### src/rtl/bin_to_7seg_scan.sv
// Binary to multiplexed common-anode 7-segment display driver.
// A free-running double-dabble engine converts `in` to BCD once every IN_WIDTH+2 cycles and
// commits the result atomically to a display register. A scan divider then walks the digits,
// one per scan slot. The output stage is fully registered, so there is no combinational path
// from `in` to any pin.
module bin_to_7seg_scan #(
  parameter int unsigned IN_WIDTH = 14,
  parameter int unsigned N_DIGITS = 4,
  parameter int unsigned CLK_HZ   = 100000000,
  parameter int unsigned SCAN_HZ  = 1000,
  parameter int unsigned BLANK_LZ = 1
) (
  input  logic                clk,
  input  logic                rst_n,
  input  logic [IN_WIDTH-1:0] in,
  input  logic                en,
  output logic [N_DIGITS-1:0] digit_en,
  output logic [6:0]          cSeg,
  output logic                done,
  output logic                overflow
);

  localparam int unsigned BcdW    = 4 * N_DIGITS;
  localparam int unsigned CntW    = $clog2(IN_WIDTH + 1);
  localparam int unsigned TermCnt = CLK_HZ / SCAN_HZ;
  localparam int unsigned DivW    = $clog2(TermCnt);
  localparam int unsigned IdxW    = (N_DIGITS > 1) ? $clog2(N_DIGITS) : 1;

  function automatic longint unsigned pow10(input int unsigned n);
    longint unsigned r;
    r = 1;
    for (int unsigned i = 0; i < n; i++) begin
      r = r * 10;
    end
    return r;
  endfunction

  // Largest value the digit bank can show; anything above it is drawn as dashes.
  localparam longint unsigned MaxDisp = pow10(N_DIGITS) - 1;

  function automatic logic [6:0] seg_decode(input logic [3:0] n);
    logic [6:0] s;
    case (n)
      4'd0:    s = 7'h40;
      4'd1:    s = 7'h79;
      4'd2:    s = 7'h24;
      4'd3:    s = 7'h30;
      4'd4:    s = 7'h19;
      4'd5:    s = 7'h12;
      4'd6:    s = 7'h02;
      4'd7:    s = 7'h78;
      4'd8:    s = 7'h00;
      4'd9:    s = 7'h10;
      default: s = 7'h7F;
    endcase
    return s;
  endfunction

  typedef enum logic [1:0] {StIdle, StShift, StCommit} state_e;

  state_e                state_q, state_d;
  logic [IN_WIDTH-1:0]   bin_q, bin_d;
  logic [BcdW-1:0]       bcd_q, bcd_d;
  logic [BcdW-1:0]       bcd_adj;
  logic [CntW-1:0]       cnt_q, cnt_d;
  logic                  ovf_pend_q, ovf_pend_d;
  logic [BcdW-1:0]       disp_q, disp_d;
  logic                  overflow_q, overflow_d;
  logic                  done_q, done_d;

  logic [DivW-1:0]       div_q, div_d;
  logic [IdxW-1:0]       idx_q, idx_d;

  logic [N_DIGITS-1:0]   digit_en_q, digit_en_d;
  logic [6:0]            cseg_q, cseg_d;
  logic [3:0]            cur_nib;
  logic                  upper_zero;

  // Double-dabble correction: add 3 to every BCD nibble that is 5 or more before shifting.
  always_comb begin
    bcd_adj = bcd_q;
    for (int unsigned k = 0; k < N_DIGITS; k++) begin
      if (bcd_q[4*k +: 4] >= 4'd5) begin
        bcd_adj[4*k +: 4] = bcd_q[4*k +: 4] + 4'd3;
      end
    end
  end

  // Converter next state: capture, IN_WIDTH shift steps, then commit to the display register.
  always_comb begin
    state_d    = state_q;
    bin_d      = bin_q;
    bcd_d      = bcd_q;
    cnt_d      = cnt_q;
    ovf_pend_d = ovf_pend_q;
    disp_d     = disp_q;
    overflow_d = overflow_q;
    done_d     = 1'b0;
    unique case (state_q)
      StIdle: begin
        bin_d      = in;
        bcd_d      = '0;
        cnt_d      = CntW'(IN_WIDTH);
        // The shift register is consumed by the conversion, so judge overflow at capture.
        ovf_pend_d = (64'(in) > MaxDisp);
        state_d    = StShift;
      end
      StShift: begin
        // The top BCD bit falls off here; overflow is tracked separately.
        bcd_d = {bcd_adj[BcdW-2:0], bin_q[IN_WIDTH-1]};
        bin_d = bin_q << 1;
        cnt_d = cnt_q - CntW'(1);
        if (cnt_q == CntW'(1)) begin
          state_d = StCommit;
        end
      end
      StCommit: begin
        disp_d     = bcd_q;
        overflow_d = ovf_pend_q;
        done_d     = 1'b1;
        state_d    = StIdle;
      end
      default: state_d = StIdle;
    endcase
  end

  // Converter state registers.
  always_ff @(posedge clk or negedge rst_n) begin
    if (!rst_n) begin
      state_q    <= StIdle;
      bin_q      <= '0;
      bcd_q      <= '0;
      cnt_q      <= '0;
      ovf_pend_q <= 1'b0;
      disp_q     <= '0;
      overflow_q <= 1'b0;
      done_q     <= 1'b0;
    end else begin
      state_q    <= state_d;
      bin_q      <= bin_d;
      bcd_q      <= bcd_d;
      cnt_q      <= cnt_d;
      ovf_pend_q <= ovf_pend_d;
      disp_q     <= disp_d;
      overflow_q <= overflow_d;
      done_q     <= done_d;
    end
  end

  // Scan divider and digit index: advance one digit per divider wrap.
  always_comb begin
    div_d = div_q + DivW'(1);
    idx_d = idx_q;
    if (div_q == DivW'(TermCnt - 1)) begin
      div_d = '0;
      idx_d = (idx_q == IdxW'(N_DIGITS - 1)) ? '0 : idx_q + IdxW'(1);
    end
  end

  // Scan registers.
  always_ff @(posedge clk or negedge rst_n) begin
    if (!rst_n) begin
      div_q <= '0;
      idx_q <= '0;
    end else begin
      div_q <= div_d;
      idx_q <= idx_d;
    end
  end

  // Leading-zero detect: true when the current nibble and every higher nibble are zero.
  always_comb begin
    cur_nib    = disp_q[{idx_q, 2'b00} +: 4];
    upper_zero = 1'b1;
    for (int unsigned k = 0; k < N_DIGITS; k++) begin
      if ((IdxW'(k) >= idx_q) && (disp_q[4*k +: 4] != 4'd0)) begin
        upper_zero = 1'b0;
      end
    end
  end

  // Output stage next values: enable gating, overflow dashes, blanking, then digit decode.
  always_comb begin
    digit_en_d = '1;
    cseg_d     = 7'h7F;
    if (en) begin
      digit_en_d = ~(N_DIGITS'(1) << idx_q);
      if (overflow_q) begin
        cseg_d = 7'h3F;
      end else if ((BLANK_LZ != 0) && (idx_q != '0) && upper_zero) begin
        cseg_d = 7'h7F;
      end else begin
        cseg_d = seg_decode(cur_nib);
      end
    end
  end

  // Output registers; reset leaves every anode and segment dark.
  always_ff @(posedge clk or negedge rst_n) begin
    if (!rst_n) begin
      digit_en_q <= '1;
      cseg_q     <= 7'h7F;
    end else begin
      digit_en_q <= digit_en_d;
      cseg_q     <= cseg_d;
    end
  end

  assign digit_en = digit_en_q;
  assign cSeg     = cseg_q;
  assign done     = done_q;
  assign overflow = overflow_q;

endmodule
### config.mk
export PLATFORM = asap7
export DESIGN_NAME = bin_to_7seg_scan
export DESIGN_NICKNAME = d
export VERILOG_FILES = /design/src/rtl/bin_to_7seg_scan.sv
export SDC_FILE = /design/constraint.sdc
export NUM_CORES = 1
export LEC_CHECK = 0
export BUFFER_PORTS_ARGS = -buffer_cell BUFx2_ASAP7_75t_R
export CAP_MARGIN = 40
export CORE_ASPECT_RATIO = 1.25
export CORE_MARGIN = 1.5
export CORE_UTILIZATION = 30
export CORNER = WC
export CTS_BUF_LIST = BUFx4_ASAP7_75t_R BUFx8_ASAP7_75t_R
export DETAILED_ROUTE_END_ITERATION = 10
export GPL_TIMING_DRIVEN = 0
export PLACE_DENSITY_LB_ADDON = 0.15
export SLEW_MARGIN = 10
export SYNTH_ARGS = -nofsm -noshare
export SYNTH_HDL_FRONTEND = slang
export SYNTH_SLANG_ARGS = --single-unit
### constraint.sdc
# times in ps, capacitances in fF
create_clock -name clk -period 520 [get_ports clk]
set_input_delay 26 -clock clk [delete_from_list [all_inputs] [get_ports clk]]
set_output_delay 26 -clock clk [all_outputs]
set_load 2 [all_outputs]
### asap7_excerpts/config.mk
# Some lines of asap7/config.mk
# A value set with ?= is a default, which the design's own settings replace.
export DONT_USE_CELLS          = *x1p*_ASAP7* *xp*_ASAP7*
export DONT_USE_CELLS          += SDF* ICG*
export IO_PLACER_H             ?= M4
export IO_PLACER_V             ?= M5
export MIN_ROUTING_LAYER       ?= M2
export MIN_CLK_ROUTING_LAYER   ?= M4
export MAX_ROUTING_LAYER       ?= M7
### asap7_excerpts/tech.lef
# Some lines of asap7/lef/asap7_tech_1x_201209.lef
LAYER M1
  TYPE ROUTING ;
  DIRECTION VERTICAL ;
  PITCH 0.036 ;
  WIDTH 0.018 ;
END M1
LAYER M2
  TYPE ROUTING ;
  DIRECTION HORIZONTAL ;
  WIDTH 0.018 ;
  PITCH 0.045 0.036 ;
END M2
LAYER M3
  TYPE ROUTING ;
  DIRECTION VERTICAL ;
  PITCH 0.036 ;
  WIDTH 0.018 ;
END M3
LAYER M4
  TYPE ROUTING ;
  DIRECTION HORIZONTAL ;
  PITCH 0.048 ;
  WIDTH 0.024 ;
END M4
LAYER M5
  TYPE ROUTING ;
  DIRECTION VERTICAL ;
  PITCH 0.048 ;
  WIDTH 0.024 ;
END M5
LAYER M6
  TYPE ROUTING ;
  DIRECTION HORIZONTAL ;
  PITCH 0.064 ;
  WIDTH 0.032 ;
END M6
LAYER M7
  TYPE ROUTING ;
  DIRECTION VERTICAL ;
  PITCH 0.064 ;
  WIDTH 0.032 ;
  TYPE ROUTING ;
  DIRECTION VERTICAL ;
END M7
# Some lines of asap7/lef/asap7sc7p5t_28_R_1x_220121a.lef
SITE asap7sc7p5t
  CLASS CORE ;
  SIZE 0.054 BY 0.270 ;
END asap7sc7p5t
### asap7_excerpts/setRC.tcl
# Some lines of asap7/setRC.tcl
# kohm/um and fF/um, for estimates until the routed wires are extracted.
set_layer_rc -layer M2 -resistance 4.62311E-02 -capacitance 1.84542E-01
set_layer_rc -layer M3 -resistance 3.63251E-02 -capacitance 1.53955E-01
set_layer_rc -layer M4 -resistance 2.03083E-02 -capacitance 1.89434E-01
set_layer_rc -layer M5 -resistance 1.93005E-02 -capacitance 1.71593E-01
set_layer_rc -layer M6 -resistance 1.18619E-02 -capacitance 1.76146E-01
set_layer_rc -layer M7 -resistance 1.25311E-02 -capacitance 1.47030E-01
set_wire_rc -signal -resistance 3.23151E-02 -capacitance 1.73323E-01
set_wire_rc -clock -resistance 5.13971E-02 -capacitance 1.44549E-01
### asap7_excerpts/cells.lib
/* Parts of the Liberty data used for synthesis and timing (excerpt, values as in the source).
   Cells: for some kinds of gate, the type with the most total area after synthesis (run 1). It also
   covers part of the worst setup path after synthesis (run 1). Some of that path's arcs have their
   delay table, with only the index points near the path's slews and loads. Where several tables fit
   an arc's edges, the slowest sets its delay; tables that set no delay on this path are left out.
   The other tables are samples, cut to their first index points. All files have the units and
   conditions of the first. Other cells, attributes and tables are omitted. */
/* asap7/lib/NLDM/asap7sc7p5t_AO_RVT_SS_nldm_211120.lib.gz */
library (asap7sc7p5t_AO_RVT_SS_nldm_211120) {
  delay_model : table_lookup;
  capacitive_load_unit (1,ff);
  leakage_power_unit : "1pW";
  time_unit : "1ps";
  voltage_unit : "1V";
  nom_temperature : 100;
  nom_voltage : 0.63;
  operating_conditions (PVT_0P63V_100C) {
    process : 1;
    temperature : 100;
    voltage : 0.63;
  }
  cell (AOI21x1_ASAP7_75t_R) {
    area : 0.11664;
    leakage_power () {
      value : 1808.77;
    }
    pin (Y) {
      direction : output;
      function : "(!A1 * !B) + (!A2 * !B)";
      max_capacitance : 23.04;
    }
    pin (A1) {
      direction : input;
      capacitance : 1.02945;
    }
    pin (A2) {
      direction : input;
      capacitance : 0.885352;
    }
    pin (B) {
      direction : input;
      capacitance : 1.06635;
    }
  }
}
/* asap7/lib/NLDM/asap7sc7p5t_INVBUF_RVT_SS_nldm_220122.lib.gz */
library (asap7sc7p5t_INVBUF_RVT_SS_nldm_211120) {
  lu_table_template (delay_template_7x7_x1) {
    variable_1 : input_net_transition;
    variable_2 : total_output_net_capacitance;
  }
  cell (BUFx6f_ASAP7_75t_R) {
    area : 0.1458;
    pin (Y) {
      direction : output;
      function : "A";
      max_capacitance : 184.32;
      timing () {
        related_pin : "A";
        timing_sense : positive_unate;
        timing_type : combinational;
        cell_fall (delay_template_7x7_x1) {
          index_1 ("10, 20, 40");
          index_2 ("2.88, 5.76, 11.52");
          values ( \
            "25.3251, 28.6431, 34.2268", \
            "28.8082, 32.1925, 37.8381", \
            "35.6888, 39.0962, 44.7122" \
          );
        }
      }
    }
    pin (A) {
      direction : input;
      capacitance : 1.11924;
    }
  }
}
/* asap7/lib/NLDM/asap7sc7p5t_OA_RVT_SS_nldm_211120.lib.gz */
library (asap7sc7p5t_OA_RVT_SS_nldm_211120) {
  cell (OA211x2_ASAP7_75t_R) {
    area : 0.11664;
    leakage_power () {
      value : 2244.72;
    }
    pin (Y) {
      direction : output;
      function : "(A1 * B * C) + (A2 * B * C)";
      max_capacitance : 92.16;
    }
    pin (A1) {
      direction : input;
      capacitance : 0.452518;
    }
    pin (A2) {
      direction : input;
      capacitance : 0.481403;
    }
    pin (B) {
      direction : input;
      capacitance : 0.364942;
    }
    pin (C) {
      direction : input;
      capacitance : 0.375156;
    }
  }
}
/* asap7/lib/NLDM/asap7sc7p5t_SEQ_RVT_SS_nldm_220123.lib */
library (asap7sc7p5t_SEQ_RVT_SS_nldm_220123) {
  lu_table_template (delay_template_7x7) {
    variable_1 : input_net_transition;
    variable_2 : total_output_net_capacitance;
  }
  power_lut_template (passive_power_template_7x1) {
    variable_1 : input_transition_time;
  }
  cell (DFFASRHQNx1_ASAP7_75t_R) {
    area : 0.37908;
    leakage_power () {
      value : 4004.39;
    }
    pin (QN) {
      direction : output;
      function : "IQN";
      max_capacitance : 46.08;
      timing () {
        related_pin : "CLK";
        timing_sense : non_unate;
        timing_type : rising_edge;
        cell_fall (delay_template_7x7) {
          index_1 ("5, 10");
          index_2 ("2.88, 5.76, 11.52");
          values ( \
            "103.894, 124.444, 157.11", \
            "105.75, 126.286, 158.988" \
          );
        }
      }
    }
    pin (CLK) {
      direction : input;
      capacitance : 0.433982;
      internal_power () {
        when : "(!D * !RESETN * !SETN * !QN)";
        rise_power (passive_power_template_7x1) {
          index_1 ("5, 10, 20");
          values ( \
            "0.212268, 0.210696, 0.208206" \
          );
        }
      }
    }
    pin (D) {
      direction : input;
      capacitance : 0.527811;
    }
    pin (RESETN) {
      direction : input;
      capacitance : 0.704025;
    }
    pin (SETN) {
      direction : input;
      capacitance : 1.02641;
    }
    ff (IQN,IQNN) {
      clear : "!SETN";
      clocked_on : "CLK";
      next_state : "!D";
      preset : "!RESETN";
    }
  }
}
/* asap7/lib/NLDM/asap7sc7p5t_SIMPLE_RVT_SS_nldm_211120.lib.gz */
library (asap7sc7p5t_SIMPLE_RVT_SS_nldm_211120) {
  lu_table_template (delay_template_7x7_x1) {
    variable_1 : input_net_transition;
    variable_2 : total_output_net_capacitance;
  }
  power_lut_template (power_template_7x7_x1) {
    variable_1 : input_transition_time;
    variable_2 : total_output_net_capacitance;
  }
  cell (AND2x4_ASAP7_75t_R) {
    area : 0.1458;
    pin (Y) {
      direction : output;
      function : "(A * B)";
      max_capacitance : 184.32;
      timing () {
        related_pin : "B";
        timing_sense : positive_unate;
        timing_type : combinational;
        cell_rise (delay_template_7x7_x1) {
          index_1 ("10, 20, 40");
          index_2 ("2.88, 5.76, 11.52");
          values ( \
            "28.371, 33.9928, 43.9533", \
            "31.7077, 37.3114, 47.2811", \
            "37.8685, 43.4613, 53.421" \
          );
        }
      }
    }
    pin (A) {
      direction : input;
      capacitance : 0.952813;
    }
    pin (B) {
      direction : input;
      capacitance : 0.914873;
    }
  }
  cell (NAND2x1_ASAP7_75t_R) {
    area : 0.08748;
    leakage_power () {
      value : 1019.9;
    }
    pin (Y) {
      direction : output;
      function : "(!A) + (!B)";
      max_capacitance : 46.08;
      internal_power () {
        related_pin : "B";
        rise_power (power_template_7x7_x1) {
          index_1 ("5, 10");
          index_2 ("0.72, 1.44, 2.88");
          values ( \
            "0.154834, 0.159677, 0.1632", \
            "0.148475, 0.154539, 0.158739" \
          );
        }
      }
    }
    pin (A) {
      direction : input;
      capacitance : 0.924899;
    }
    pin (B) {
      direction : input;
      capacitance : 0.924444;
    }
  }
  cell (OR5x1_ASAP7_75t_R) {
    area : 0.11664;
    pin (Y) {
      direction : output;
      function : "(A) + (B) + (C) + (D) + (E)";
      max_capacitance : 46.08;
      timing () {
        related_pin : "E";
        timing_sense : positive_unate;
        timing_type : combinational;
        cell_fall (delay_template_7x7_x1) {
          index_1 ("40, 80");
          index_2 ("0.72, 1.44");
          values ( \
            "76.7967, 83.8743", \
            "81.9727, 89.0235" \
          );
        }
      }
    }
    pin (A) {
      direction : input;
      capacitance : 0.483058;
    }
    pin (B) {
      direction : input;
      capacitance : 0.434739;
    }
    pin (C) {
      direction : input;
      capacitance : 0.433194;
    }
    pin (D) {
      direction : input;
      capacitance : 0.434474;
    }
    pin (E) {
      direction : input;
      capacitance : 0.47167;
    }
  }
  cell (OR5x2_ASAP7_75t_R) {
    area : 0.13122;
    pin (Y) {
      direction : output;
      function : "(A) + (B) + (C) + (D) + (E)";
      max_capacitance : 92.16;
      timing () {
        related_pin : "C";
        timing_sense : positive_unate;
        timing_type : combinational;
        cell_fall (delay_template_7x7_x1) {
          index_1 ("10, 20");
          index_2 ("1.44, 2.88, 5.76");
          values ( \
            "84.218, 92.3781, 104.964", \
            "86.1644, 94.2956, 106.916" \
          );
        }
      }
    }
    pin (A) {
      direction : input;
      capacitance : 0.482378;
    }
    pin (B) {
      direction : input;
      capacitance : 0.432073;
    }
    pin (C) {
      direction : input;
      capacitance : 0.430421;
    }
    pin (D) {
      direction : input;
      capacitance : 0.432765;
    }
    pin (E) {
      direction : input;
      capacitance : 0.470521;
    }
  }
  cell (XOR2x2_ASAP7_75t_R) {
    area : 0.16038;
    pin (Y) {
      direction : output;
      function : "(A * !B) + (!A * B)";
      max_capacitance : 92.16;
      timing () {
        related_pin : "B";
        timing_sense : negative_unate;
        timing_type : combinational;
        when : "A";
        cell_rise (delay_template_7x7_x1) {
          index_1 ("20, 40");
          index_2 ("1.44, 2.88");
          values ( \
            "53.2917, 59.2748", \
            "59.9333, 65.8999" \
          );
        }
      }
    }
    pin (A) {
      direction : input;
      capacitance : 0.847255;
    }
    pin (B) {
      direction : input;
      capacitance : 0.901156;
    }
  }
}
Cells and area after synthesis (run 1), for the excerpt's cell types
Instances and area: DFFASRHQNx1 (number 85, area of all instances 32.222 µm²); NAND2x1 (number 43, area of all instances 3.762 µm²); AOI21x1 (number 26, area of all instances 3.033 µm²); OA211x2 (number 21, area of all instances 2.449 µm²); XOR2x2 (number 6, area of all instances 0.962 µm²); OR5x2 (number 2, area of all instances 0.262 µm²); OR5x1 (number 2, area of all instances 0.233 µm²); AND2x4 (number 1, area of all instances 0.146 µm²); BUFx6f (number 1, area of all instances 0.146 µm²); types not in the excerpt (27) (number 239, area of all instances 20.951 µm²); all cells (number 426, area of all instances 64.167 µm²).

Cell delays on the worst setup path before layout (run 1)
OpenSTA, ideal clock, no wires.

Path kind: reg-to-reg. Clock arrival at the launching flip-flop: 0.0 ps.

Arcs: DFFASRHQNx1 (arc CLK->QN, edge in and out rise->fall, input slew 0.0 ps, fanout 5, output load 3.27 fF, cell delay 104.8 ps, arrival at the output 104.8 ps); OR5x1 (arc E->Y, edge in and out fall->fall, input slew 63.8 ps, fanout 1, output load 1.12 fF, cell delay 83.8 ps, arrival at the output 188.6 ps); BUFx6f (arc A->Y, edge in and out fall->fall, input slew 30.8 ps, fanout 7, output load 4.52 fF, cell delay 34.4 ps, arrival at the output 223.1 ps); OR5x2 (arc C->Y, edge in and out fall->fall, input slew 15.3 ps, fanout 5, output load 3.15 fF, cell delay 94.6 ps, arrival at the output 317.6 ps); OR5x1 (arc E->Y, edge in and out fall->fall, input slew 42.8 ps, fanout 2, output load 1.39 fF, cell delay 83.8 ps, arrival at the output 401.4 ps); XOR2x2 (arc B->Y, edge in and out fall->rise, input slew 34.0 ps, fanout 1, output load 0.91 fF, cell delay 55.8 ps, arrival at the output 457.2 ps); AND2x4 (arc B->Y, edge in and out rise->rise, input slew 16.5 ps, fanout 1, output load 0.53 fF, cell delay 26.0 ps, arrival at the output 483.1 ps).

Arrival: 483.1 ps. Required time: 486.7 ps. Setup slack: 3.5 ps.

==> impl_metrics.py, run 1 <==
metrics = {
    "critical_path": {
        "required_ps": 588,
        "worst_path_most_repeated_cell": "OR5x1_ASAP7_75t_R",
        "timing.critical_path.to_type": "flop",
        "worstPathMaxFanout": 7,
        "timing.critical_path.buf_inv": 1,
        "worstSetupStartpointType": "flop",
        "worst_path_dominant_cell_family": "simple AND/OR/NAND/NOR gates",
        "crit_path_cell_trace": "OR5x1 > BUFx6f > OR5x2 > OR5x1 > XOR2x2 > AND2x4",
        "cp_slowest_cell": "DFFASRHQNx1_ASAP7_75t_R",
        "critPathArrivalTime_ps": 584,
        "category_of_the_critical_setup_timing_path": "reg2reg",
        "slowest_cell_delay_on_critical_path_ps": 100,
    },
    "timing": {
        "maxClockFrequency_ghz": 1.937,
        "timing.final.setup_violations": 0,
        "rsz0062_at_grt": "false",
        "timing.final.max_slew_violations": 0,
        "timing.clock.skew_ps": 6.169,
        "timing.final.hold_violations": 0,
        "tightest_slew_ps": 107.7,
        "layout_setup_ws_ps": 3.785,
        "hold_slack_ps": 12.70,
        "fin_tns_setup_ps": 0,
        "final_period_minus_worst_setup_slack_ps": 516.2,
        "fin_crit_sh_pct": 99.27,
        "maxSlewHeadroom_pct": 66.34,
    },
    "yosys": {
        "ys.warnings.count": 1,
        "post_synth_num_cell_types": 36,
        "post_synth_main_area_contributors": "DFFASRHQNx1_ASAP7_75t_R, NAND2x1_ASAP7_75t_R, AOI21x1_ASAP7_75t_R, OA211x2_ASAP7_75t_R, INVx1_ASAP7_75t_R",
        "synth_seq_cells": 85,
        "synthArstFlopShare_pct": 100.0,
        "yosys_top_cell_area_share_pct": 50.22,
        "synth_comb_area_leader": "compound AO/OA/AOI/OAI gates",
        "library_cell_with_the_highest_instance_count_after_synthesis": "DFFASRHQNx1_ASAP7_75t_R",
        "synthesis.instances": 426,
        "synthTopCellsByCount": "DFFASRHQNx1_ASAP7_75t_R, INVx1_ASAP7_75t_R, NAND2x1_ASAP7_75t_R, BUFx2_ASAP7_75t_R, AOI21x1_ASAP7_75t_R",
        "synth.yosys.seq_area_share_pct": 50.22,
        "synth_area_leader_cell": "DFFASRHQNx1_ASAP7_75t_R",
        "synth_adder_area_share_pct": 0.2045,
        "synth_xor_xnor_area_share_pct": 3.999,
        "synth_ff_type": "DFFASRHQNx1_ASAP7_75t_R",
        "netlist_area_um2": 64.17,
        "mapped_avg_cell_area_um2": 0.1506,
        "yosys.area_share.simple_pct": 17.11,
        "synth_compound_gate_area_share_pct": 21.36,
    },
    "grt": {
        "largest_net_degree_at_the_start_of_global_routing": 42,
        "global_route.overflow_total": 0,
        "grt_pass1_vias": 4118,
        "grt_pass1_wl_mm": 2.000,
        "grt_usage_pct": 4.961,
    },
    "final_layout": {
        "antennaDiodeCount": 0,
        "nFillCells": 1023,
        "area_growth_syn_to_layout_pct": 21.72,
        "final-seq-area_um2": 32.22,
        "area_of_the_multi_input_gates_um2": 27.38,
        "layoutNonFillerInstCount": 705,
        "share_of_post_route_cells_with_drive_strength_above_1_pct": 30.94,
        "nets": 597,
    },
    "placed_design": {
        "buffer_ports.inserted": 29,
        "worst_setup_slack_post_dpl_ps": -27.44,
        "gpl.final_weighted_congestion": 0.5391,
        "detailedPlacementHpwl_um": 888.3,
        "post-place-cells": 661,
    },
    "clock_tree": {
        "cts_tree": "done",
        "htreeDepth": 3,
        "tritoncts.num_buffers": 9,
        "clock_tree.buffer_depth": 2,
        "worst_skew_pair.late_latency_ps": 95,
        "reg_clk_slew_reported_paths_ps": 41,
        "postCtsResizedCells": 0,
        "clk_root_buffer_cell": "BUFx4_ASAP7_75t_R",
        "cts.sink_count": 85,
    },
    "die": {
        "std_cell_rows": 60,
        "floorplan.die.width_um": 16.08,
        "core_region_area_um2": 211.7,
        "top_ports": 30,
        "area_enclosed_by_the_die_boundary_um2": 311.1,
        "initial_utilization_pct": 30.31,
        "die-height_um": 19.35,
    },
    "detailed_routing": {
        "final_antenna_net_count": 0,
        "drt-initial-drc-count": 90,
        "drt_pass1_iterations": 4,
        "avgRoutedWirePerCell_um": 1.748,
        "routed-via-count": 4257,
        "route.detailed.drc": 0,
        "ratio_of_routed_vias_to_standard_cells": 6.038,
        "drt_wl_total_mm": 1.232,
    },
    "pwr": {
        "netSwitchingFraction_pct": 32.07,
        "pwr-share-comb_pct": 24.9,
        "p_leak_nw": 785.7,
        "sum_of_internal_switching_and_leakage_power_mw": 0.3223,
        "power_internal_mw": 0.2181,
        "power_switching_mw": 0.1034,
        "p_clk_share_pct": 30.0,
        "power_frac_seq_pct": 45.0,
        "ir_drop_uv": 1187,
        "power-per-cell-area_nw_per_um2": 4127,
    },
    "status": {
        "run_status": "complete, no violations",
    },
    "min_path": {
        "hold_path.class": "in2reg",
    },
    "flow_run": {
        "maxCapViolations": 0,
    },
}
## state kept, by name, indices dropped and copies added, names as in the netlist, 2 cells and up
name and flops:
state_q 2, bcd_q 16, disp_q 16, cSeg 7, bin_q 14, cnt_q 4
div_q 17, idx_q 2, digit_en 4
## cell usage in the layout, fill, tap and decap left out, types with 2 or more instances in the layout
cell type / n
DFFASRHQNx1_ASAP7_75t_R: 85
TIEHIx1_ASAP7_75t_R: 85
BUFx2_ASAP7_75t_R: 83
INVx1_ASAP7_75t_R: 55
NAND2x1_ASAP7_75t_R: 43
AOI21x1_ASAP7_75t_R: 26
AO21x1_ASAP7_75t_R: 23
OA211x2_ASAP7_75t_R: 21
OR3x1_ASAP7_75t_R: 19
AND3x1_ASAP7_75t_R: 18
OA21x2_ASAP7_75t_R: 17
OAI21x1_ASAP7_75t_R: 10
XNOR2x2_ASAP7_75t_R: 10
BUFx4_ASAP7_75t_R: 9
OR2x2_ASAP7_75t_R: 8
NOR2x1_ASAP7_75t_R: 7
AND2x2_ASAP7_75t_R: 7
AO32x1_ASAP7_75t_R: 7
XOR2x2_ASAP7_75t_R: 6
AO22x1_ASAP7_75t_R: 6
AND4x1_ASAP7_75t_R: 5
OR4x1_ASAP7_75t_R: 4
OAI22x1_ASAP7_75t_R: 3
BUFx8_ASAP7_75t_R: 3
OR5x1_ASAP7_75t_R: 2
OR5x2_ASAP7_75t_R: 2
AO221x1_ASAP7_75t_R: 2
AOI22x1_ASAP7_75t_R: 2
INVx4_ASAP7_75t_R: 2
## kinds of logic after synthesis
| kind of cell | after synthesis |
|---|---|
| AOI/OAI and AO/OA | 120 |
| xor gates and xnor gates | 16 |
| adders and majority gates | 1 |
| buffers and inverters | 83 |
| DFF | 85 |
| other | 1 |
| and+or+nand+nor | 120 |
## power by group through the flow
stage / logic [mW] / registers, mW / clock network (mW)
5_1_grt: 0.0852 / 0.146 / 0.104
2_1_floorplan: 0.0626 / 0.147 / 0
3_5_place_dp: 0.0785 / 0.149 / 0
4_1_cts: 0.0809 / 0.146 / 0.0996
6_report: 0.0804 / 0.145 / 0.0967
3_3_place_gp: 0.0764 / 0.149 / 0
## final cells by class
type	instances	share of cell area (%)
flip-flops and latches	85	41.25
multi-input cells	257	35.06
repair buffers	59	6.347
tie cells	85	4.760
well taps	120	4.480
inverters	55	3.080
plain buffers	28	2.707
clock buffers	12	1.848
clock inverters	4	0.4667
## tightest hold or removal path: stages
cell	delay, ps
BUFx2_ASAP7_75t_R	19
BUFx2_ASAP7_75t_R	25
BUFx2_ASAP7_75t_R	27
INVx1_ASAP7_75t_R	17
AO31x2_ASAP7_75t_R	23
## stage by stage
stage / utilization, % / cell area, um2
3_3_place_gp: 34.70 / 73.45
3_5_place_dp: 35.08 / 74.26
4_1_cts: 36.86 / 78.03
2_1_floorplan: - / 67.84
6_report: 36.89 / 78.11
5_1_grt: 36.89 / 78.11
## per-layer routing
| layer | vias to the layer above | routed length [um] | GRT usage, % |
|---|---|---|---|
| M7 | - | 0 | 0 |
| M4 | 23 | 57 | 1.397 |
| M3 | 127 | 663 | 10.96 |
| M6 | 0 | 0 | 0 |
| M1 | 1666 | - | - |
| M2 | 2441 | 490 | 10.36 |
| M5 | 0 | 20 | 1.273 |
## final timing paths
path                           from           to  slack (ps)  cells past startpoint
setup / recovery           div_q[1]    div_q[16]           4                      6
hold / removal                   en      cSeg[6]          13                      5
setup reg to reg           div_q[1]    div_q[16]           4                      6
hold reg to reg            bin_q[6]     bin_q[6]          81                      1
max in group asynchronous     rst_n  digit_en[1]         381                      6
min in group asynchronous     rst_n     div_q[1]          21                      5
## timing repair
action | CTS | global route
endpoints found under the hold margin | 105 | 0
endpoints found under the setup margin | 1 | 1
pin swaps | 2 | 0
setup buffers | 5 | 1
hold buffers | 22 | 0
Power figures use the tool's default switching activity.
==> run 2: changes to the inputs <==
--- a/config.mk
+++ b/config.mk
@@ -9,12 +9,12 @@
 export CAP_MARGIN = 40
 export CORE_ASPECT_RATIO = 1.25
 export CORE_MARGIN = 1.5
-export CORE_UTILIZATION = 30
+export CORE_UTILIZATION = 50
 export CORNER = WC
 export CTS_BUF_LIST = BUFx4_ASAP7_75t_R BUFx8_ASAP7_75t_R
 export DETAILED_ROUTE_END_ITERATION = 10
-export GPL_TIMING_DRIVEN = 0
 export PLACE_DENSITY_LB_ADDON = 0.15
+export REMOVE_ABC_BUFFERS = 1
 export SLEW_MARGIN = 10
 export SYNTH_ARGS = -nofsm -noshare
 export SYNTH_HDL_FRONTEND = slang
==> impl_metrics.py, run 2 (synthesized netlist as in run 1, its figures left out) <==
metrics = {
    "status": {
        "run_status": "complete, no violations",
    },
    "detailed_routing": {
        "detail_route.wirelength.m2_um": 392,
        "final_antenna_net_count": 0,
        "drt_pass1_iterations": 3,
        "routed-wl-m4_um": 62,
        "route.detailed.drc": 0,
        "drt_wl_total_mm": 1.033,
        "avgRoutedWirePerCell_um": 1.575,
        "routed-via-count": 4175,
        "drt-initial-drc-count": 114,
        "route.m3.wl_um": 556,
        "ratio_of_routed_vias_to_standard_cells": 6.364,
    },
    "timing": {
        "layout_setup_ws_ps": 28.82,
        "final_period_minus_worst_setup_slack_ps": 491.2,
        "timing.final.max_slew_violations": 0,
        "maxSlewHeadroom_pct": 38.13,
        "timing.final.hold_violations": 0,
        "maxClockFrequency_ghz": 2.036,
        "fin_crit_sh_pct": 94.46,
        "timing.clock.skew_ps": 5.881,
        "fin_tns_setup_ps": 0,
        "rsz0062_at_grt": "false",
        "timing.final.setup_violations": 0,
        "tightest_slew_ps": 198.0,
    },
    "pwr": {
        "p_leak_nw": 738.9,
        "power-per-cell-area_nw_per_um2": 4078,
        "ir_drop_uv": 2573,
    },
    "final_layout": {
        "nFillCells": 665,
        "regMostFlops": "div_q",
        "area_growth_syn_to_layout_pct": 17.31,
        "antennaDiodeCount": 0,
        "share_of_post_route_cells_with_drive_strength_above_1_pct": 28.55,
        "layoutNonFillerInstCount": 656,
        "most-common-layout-cells": "DFFASRHQNx1_ASAP7_75t_R, TIEHIx1_ASAP7_75t_R, BUFx2_ASAP7_75t_R",
        "nets": 576,
        "final-seq-area_um2": 32.22,
        "area_of_the_multi_input_gates_um2": 27.38,
        "largestRegisters": "div_q x17, bcd_q x16, disp_q x16",
        "largest_reg_flops": 17,
        "finalInstanceArea_um2": 75.28,
    },
    "clock_tree": {
        "cts_tree": "done",
        "htreeDepth": 3,
        "clk_root_buffer_cell": "BUFx4_ASAP7_75t_R",
        "reg_clk_slew_reported_paths_ps": 39,
        "tritoncts.num_buffers": 9,
        "postCtsResizedCells": 0,
        "cts.sink_count": 85,
        "postCtsHoldBufs": 17,
        "post-cts-setup-buffers": 0,
        "clock_tree.buffer_depth": 2,
        "worst_skew_pair.late_latency_ps": 93,
    },
    "critical_path": {
        "worst_reg2reg_path_endpoint": "div_q[16]",
        "timing.critical_path.to_type": "flop",
        "cp-endpoint": "div_q[16]",
        "worst-r2r-cell-count": 5,
        "worst_setup_path_startpoint": "div_q[3]",
        "worstPathMaxFanout": 5,
        "required_ps": 586,
        "rr_startpoint": "div_q[3]",
        "r2r_setup_slack_ps": 29,
        "category_of_the_critical_setup_timing_path": "reg2reg",
        "critPathArrivalTime_ps": 557,
        "worstSetupStartpointType": "flop",
    },
    "grt": {
        "grt_usage_pct": 6.257,
        "global_route.overflow_total": 0,
        "largest_net_degree_at_the_start_of_global_routing": 72,
        "grt_pass1_wl_mm": 1.749,
        "grt_pass1_vias": 3795,
    },
    "die": {
        "top_ports": 30,
        "std_cell_rows": 46,
        "floorplan.die.width_um": 13.13,
        "core_region_area_um2": 125.4,
        "area_enclosed_by_the_die_boundary_um2": 205.7,
        "die-height_um": 15.67,
        "initial_utilization_pct": 51.16,
    },
    "placed_design": {
        "buffer_ports.inserted": 29,
        "postPlaceCellArea_um2": 71.75,
        "post-place-cells": 618,
        "detailedPlacementHpwl_um": 748.9,
        "gpl.final_weighted_congestion": 0.5123,
        "worst_setup_slack_post_dpl_ps": 37.06,
    },
    "min_path": {
        "hold_path.class": "in2reg",
    },
    "flow_run": {
        "maxCapViolations": 0,
    },
}
run 2: report_power, final:
group          switching (mW)  internal (mW)
clock                  0.0521         0.0311
combinational          0.0376         0.0406
sequential             0.0114          0.134
total                   0.101          0.205
run 2: area by class of cell:
class / instances / share of cell area (%)
tie: 85 / 4.939
sequential: 85 / 42.80
timing repair buffer: 66 / 7.128
tap: 92 / 3.564
clock inverter: 6 / 0.6198
multi-input combinational: 257 / 36.37
inverter: 55 / 3.215
clock buffer: 10 / 1.356
run 2: per-stage QoR:
step	utilization, %	total power, mW	hold slack [ps]
final	60.02	0.3070	9.585
after global routing	60.02	0.3180	6.088
after CTS	59.38	0.3069	0.3981
after detailed placement	57.21	0.2241	75.45
after global placement	57.21	0.2234	74.66
after floorplan	-	0.2085	-16.84
run 2: layer usage:
layer	vias to the layer above	global-route usage (%)	share of wire (%)
M5	0	1.843	2.0
M6	0	0	0
M1	1624	-	-
M7	-	0	0
M2	2375	13.51	38
M3	155	13.32	54
M4	21	1.644	6.0
run 2: worst max-delay path: stages, from the launching register on:
cell and delay, ps:
DFFASRHQNx1_ASAP7_75t_R 107, OR5x1_ASAP7_75t_R 86, OR5x2_ASAP7_75t_R 102, OR5x1_ASAP7_75t_R 86
XOR2x2_ASAP7_75t_R 57, AND2x4_ASAP7_75t_R 26
run 2: how the worst min path moves through the flow:
stage / startpoint / to / slack [ps] / cells past startpoint
finish: in[13] / ovf_pend_q / 10 / 4
floorplan: rst_n / cSeg[0] / -17 / 0
CTS: in[0] / bin_q[0] / 0.4 / 4
detailed placement: en / cSeg[6] / 75 / 3
global route: rst_n / disp_q[4] / 6 / 4
global placement: en / cSeg[6] / 75 / 3
==> run 3: changes to the inputs <==
--- a/config.mk
+++ b/config.mk
@@ -7,7 +7,7 @@
 export LEC_CHECK = 0
 export BUFFER_PORTS_ARGS = -buffer_cell BUFx2_ASAP7_75t_R
 export CAP_MARGIN = 40
-export CORE_ASPECT_RATIO = 1.25
+export CORE_ASPECT_RATIO = 0.6
 export CORE_MARGIN = 1.5
 export CORE_UTILIZATION = 50
 export CORNER = WC
==> impl_metrics.py, run 3 (synthesized netlist as in run 1, its figures left out) <==
metrics = {
    "grt": {
        "grt_usage_pct": 6.650,
        "largest_net_degree_at_the_start_of_global_routing": 54,
        "grt_pass1_wl_mm": 1.813,
        "grt_pass1_vias": 3782,
        "global_route.overflow_total": 0,
    },
    "detailed_routing": {
        "drt_pass1_iterations": 3,
        "drt_wl_total_mm": 1.103,
        "ratio_of_routed_vias_to_standard_cells": 6.883,
        "avgRoutedWirePerCell_um": 1.770,
        "drt-initial-drc-count": 158,
        "route.detailed.drc": 0,
        "final_antenna_net_count": 0,
        "routed-via-count": 4288,
    },
    "timing": {
        "maxClockFrequency_ghz": 2.041,
        "fin_crit_sh_pct": 94.23,
        "final_period_minus_worst_setup_slack_ps": 490.0,
        "tightest_slew_ps": 229.7,
        "rsz0062_at_grt": "false",
        "timing.clock.skew_ps": 6.950,
        "layout_setup_ws_ps": 30.00,
        "maxSlewHeadroom_pct": 28.23,
        "timing.final.hold_violations": 0,
        "timing.final.max_slew_violations": 0,
        "timing.final.setup_violations": 0,
    },
    "die": {
        "top_ports": 30,
        "area_enclosed_by_the_die_boundary_um2": 207.5,
        "die-height_um": 11.77,
        "initial_utilization_pct": 50.94,
        "core_region_area_um2": 126.0,
        "floorplan.die.width_um": 17.62,
        "std_cell_rows": 32,
    },
    "final_layout": {
        "fin_util_pct": 58.54,
        "final-seq-area_um2": 32.22,
        "largestRegisters": "div_q x17, bcd_q x16, disp_q x16",
        "area_of_the_multi_input_gates_um2": 27.38,
        "area_growth_syn_to_layout_pct": 14.93,
        "share_of_post_route_cells_with_drive_strength_above_1_pct": 27.91,
        "largest_reg_flops": 17,
        "nFillCells": 662,
        "antennaDiodeCount": 0,
        "nets": 572,
        "regMostFlops": "div_q",
        "most-common-layout-cells": "DFFASRHQNx1_ASAP7_75t_R, TIEHIx1_ASAP7_75t_R, BUFx2_ASAP7_75t_R",
    },
    "placed_design": {
        "gpl.final_weighted_congestion": 0.5637,
        "detailedPlacementHpwl_um": 771.7,
        "worst_setup_slack_post_dpl_ps": 39.67,
        "buffer_ports.inserted": 29,
    },
    "pwr": {
        "pwr-share-comb_pct": 25.4,
        "p_leak_nw": 724.7,
        "ir_drop_uv": 1471,
        "p_clk_share_pct": 27.3,
        "netSwitchingFraction_pct": 32.34,
        "power-per-cell-area_nw_per_um2": 4181,
        "power_frac_seq_pct": 47.3,
        "power_internal_mw": 0.2079,
        "power_switching_mw": 0.09972,
    },
    "clock_tree": {
        "cts.sink_count": 85,
        "worst_skew_pair.late_latency_ps": 94,
        "postCtsResizedCells": 0,
        "postCtsHoldBufs": 19,
        "clk_root_buffer_cell": "BUFx4_ASAP7_75t_R",
        "reg_clk_slew_reported_paths_ps": 38,
        "cts_tree": "done",
        "tritoncts.num_buffers": 9,
        "htreeDepth": 3,
        "clock_tree.buffer_depth": 2,
        "post-cts-setup-buffers": 0,
    },
    "critical_path": {
        "category_of_the_critical_setup_timing_path": "reg2reg",
        "required_ps": 584,
        "critPathArrivalTime_ps": 554,
        "worstSetupStartpointType": "flop",
        "worstPathMaxFanout": 5,
        "timing.critical_path.to_type": "flop",
    },
    "status": {
        "run_status": "complete, no violations",
    },
    "flow_run": {
        "maxCapViolations": 0,
    },
    "min_path": {
        "hold_path.class": "in2reg",
    },
}
==> run 3: path summary, 6_finish.rpt <==
check,from,endpoint,slack (ps),depth (start not counted)
min in group asynchronous,rst_n,bin_q[9],15,3
hold / removal,in[13],ovf_pend_q,9,4
setup reg to reg,div_q[2],div_q[16],30,5
hold reg to reg,bin_q[5],bin_q[5],80,1
max in group asynchronous,rst_n,idx_q[1],349,4
setup / recovery,div_q[2],div_q[16],30,5
==> run 3: layout make-up <==
| type | count | area share [%] |
|---|---|---|
| clock buffers | 11 | 1.621 |
| multi-input cells | 257 | 37.13 |
| repair buffers | 62 | 6.307 |
| flip-flops and latches | 85 | 43.69 |
| well taps | 64 | 2.531 |
| clock inverters | 4 | 0.3954 |
| inverters | 55 | 3.282 |
| tie cells | 85 | 5.042 |
==> run 3: layer usage <==
| layer | vias up | wire length (um) | track usage, % |
|---|---|---|---|
| M7 | - | 0 | 0 |
| M6 | 0 | 0 | 0 |
| M5 | 0 | 29 | 1.719 |
| M3 | 218 | 485 | 11.46 |
| M2 | 2430 | 482 | 17.53 |
| M4 | 25 | 105 | 2.173 |
| M1 | 1615 | - | - |
==> run 3: worst max-delay path, stage by stage, from the launching register on <==
cell and delay (ps):
DFFASRHQNx1_ASAP7_75t_R 111, OR5x1_ASAP7_75t_R 81, OR5x2_ASAP7_75t_R 101, OR5x1_ASAP7_75t_R 85
XOR2x2_ASAP7_75t_R 56, AND2x4_ASAP7_75t_R 26
==> run 3: power by group through the flow <==
| stage | Combinational (mW) | Clock [mW] | Sequential (mW) |
|---|---|---|---|
| after global placement | 0.0748 | 0 | 0.149 |
| final | 0.0783 | 0.0841 | 0.146 |
| after CTS | 0.0779 | 0.0862 | 0.146 |
| after detailed placement | 0.0757 | 0 | 0.149 |
| after global routing | 0.0825 | 0.0906 | 0.147 |
| after floorplan | 0.0616 | 0 | 0.147 |
==> run 3: per-stage QoR <==
stage          power [mW]  setup TNS, ps  hold slack [ps]  cells  cell area (um2)
2_1_floorplan      0.2085          -6286           -16.84    482            65.73
3_3_place_gp       0.2241              0            73.89    588            70.80
3_5_place_dp       0.2250              0            72.71    588            70.80
4_1_cts            0.3100              0            1.584    622            73.67
5_1_grt            0.3200              0            5.224    623            73.75
6_report           0.3084              0            9.150    623            73.75
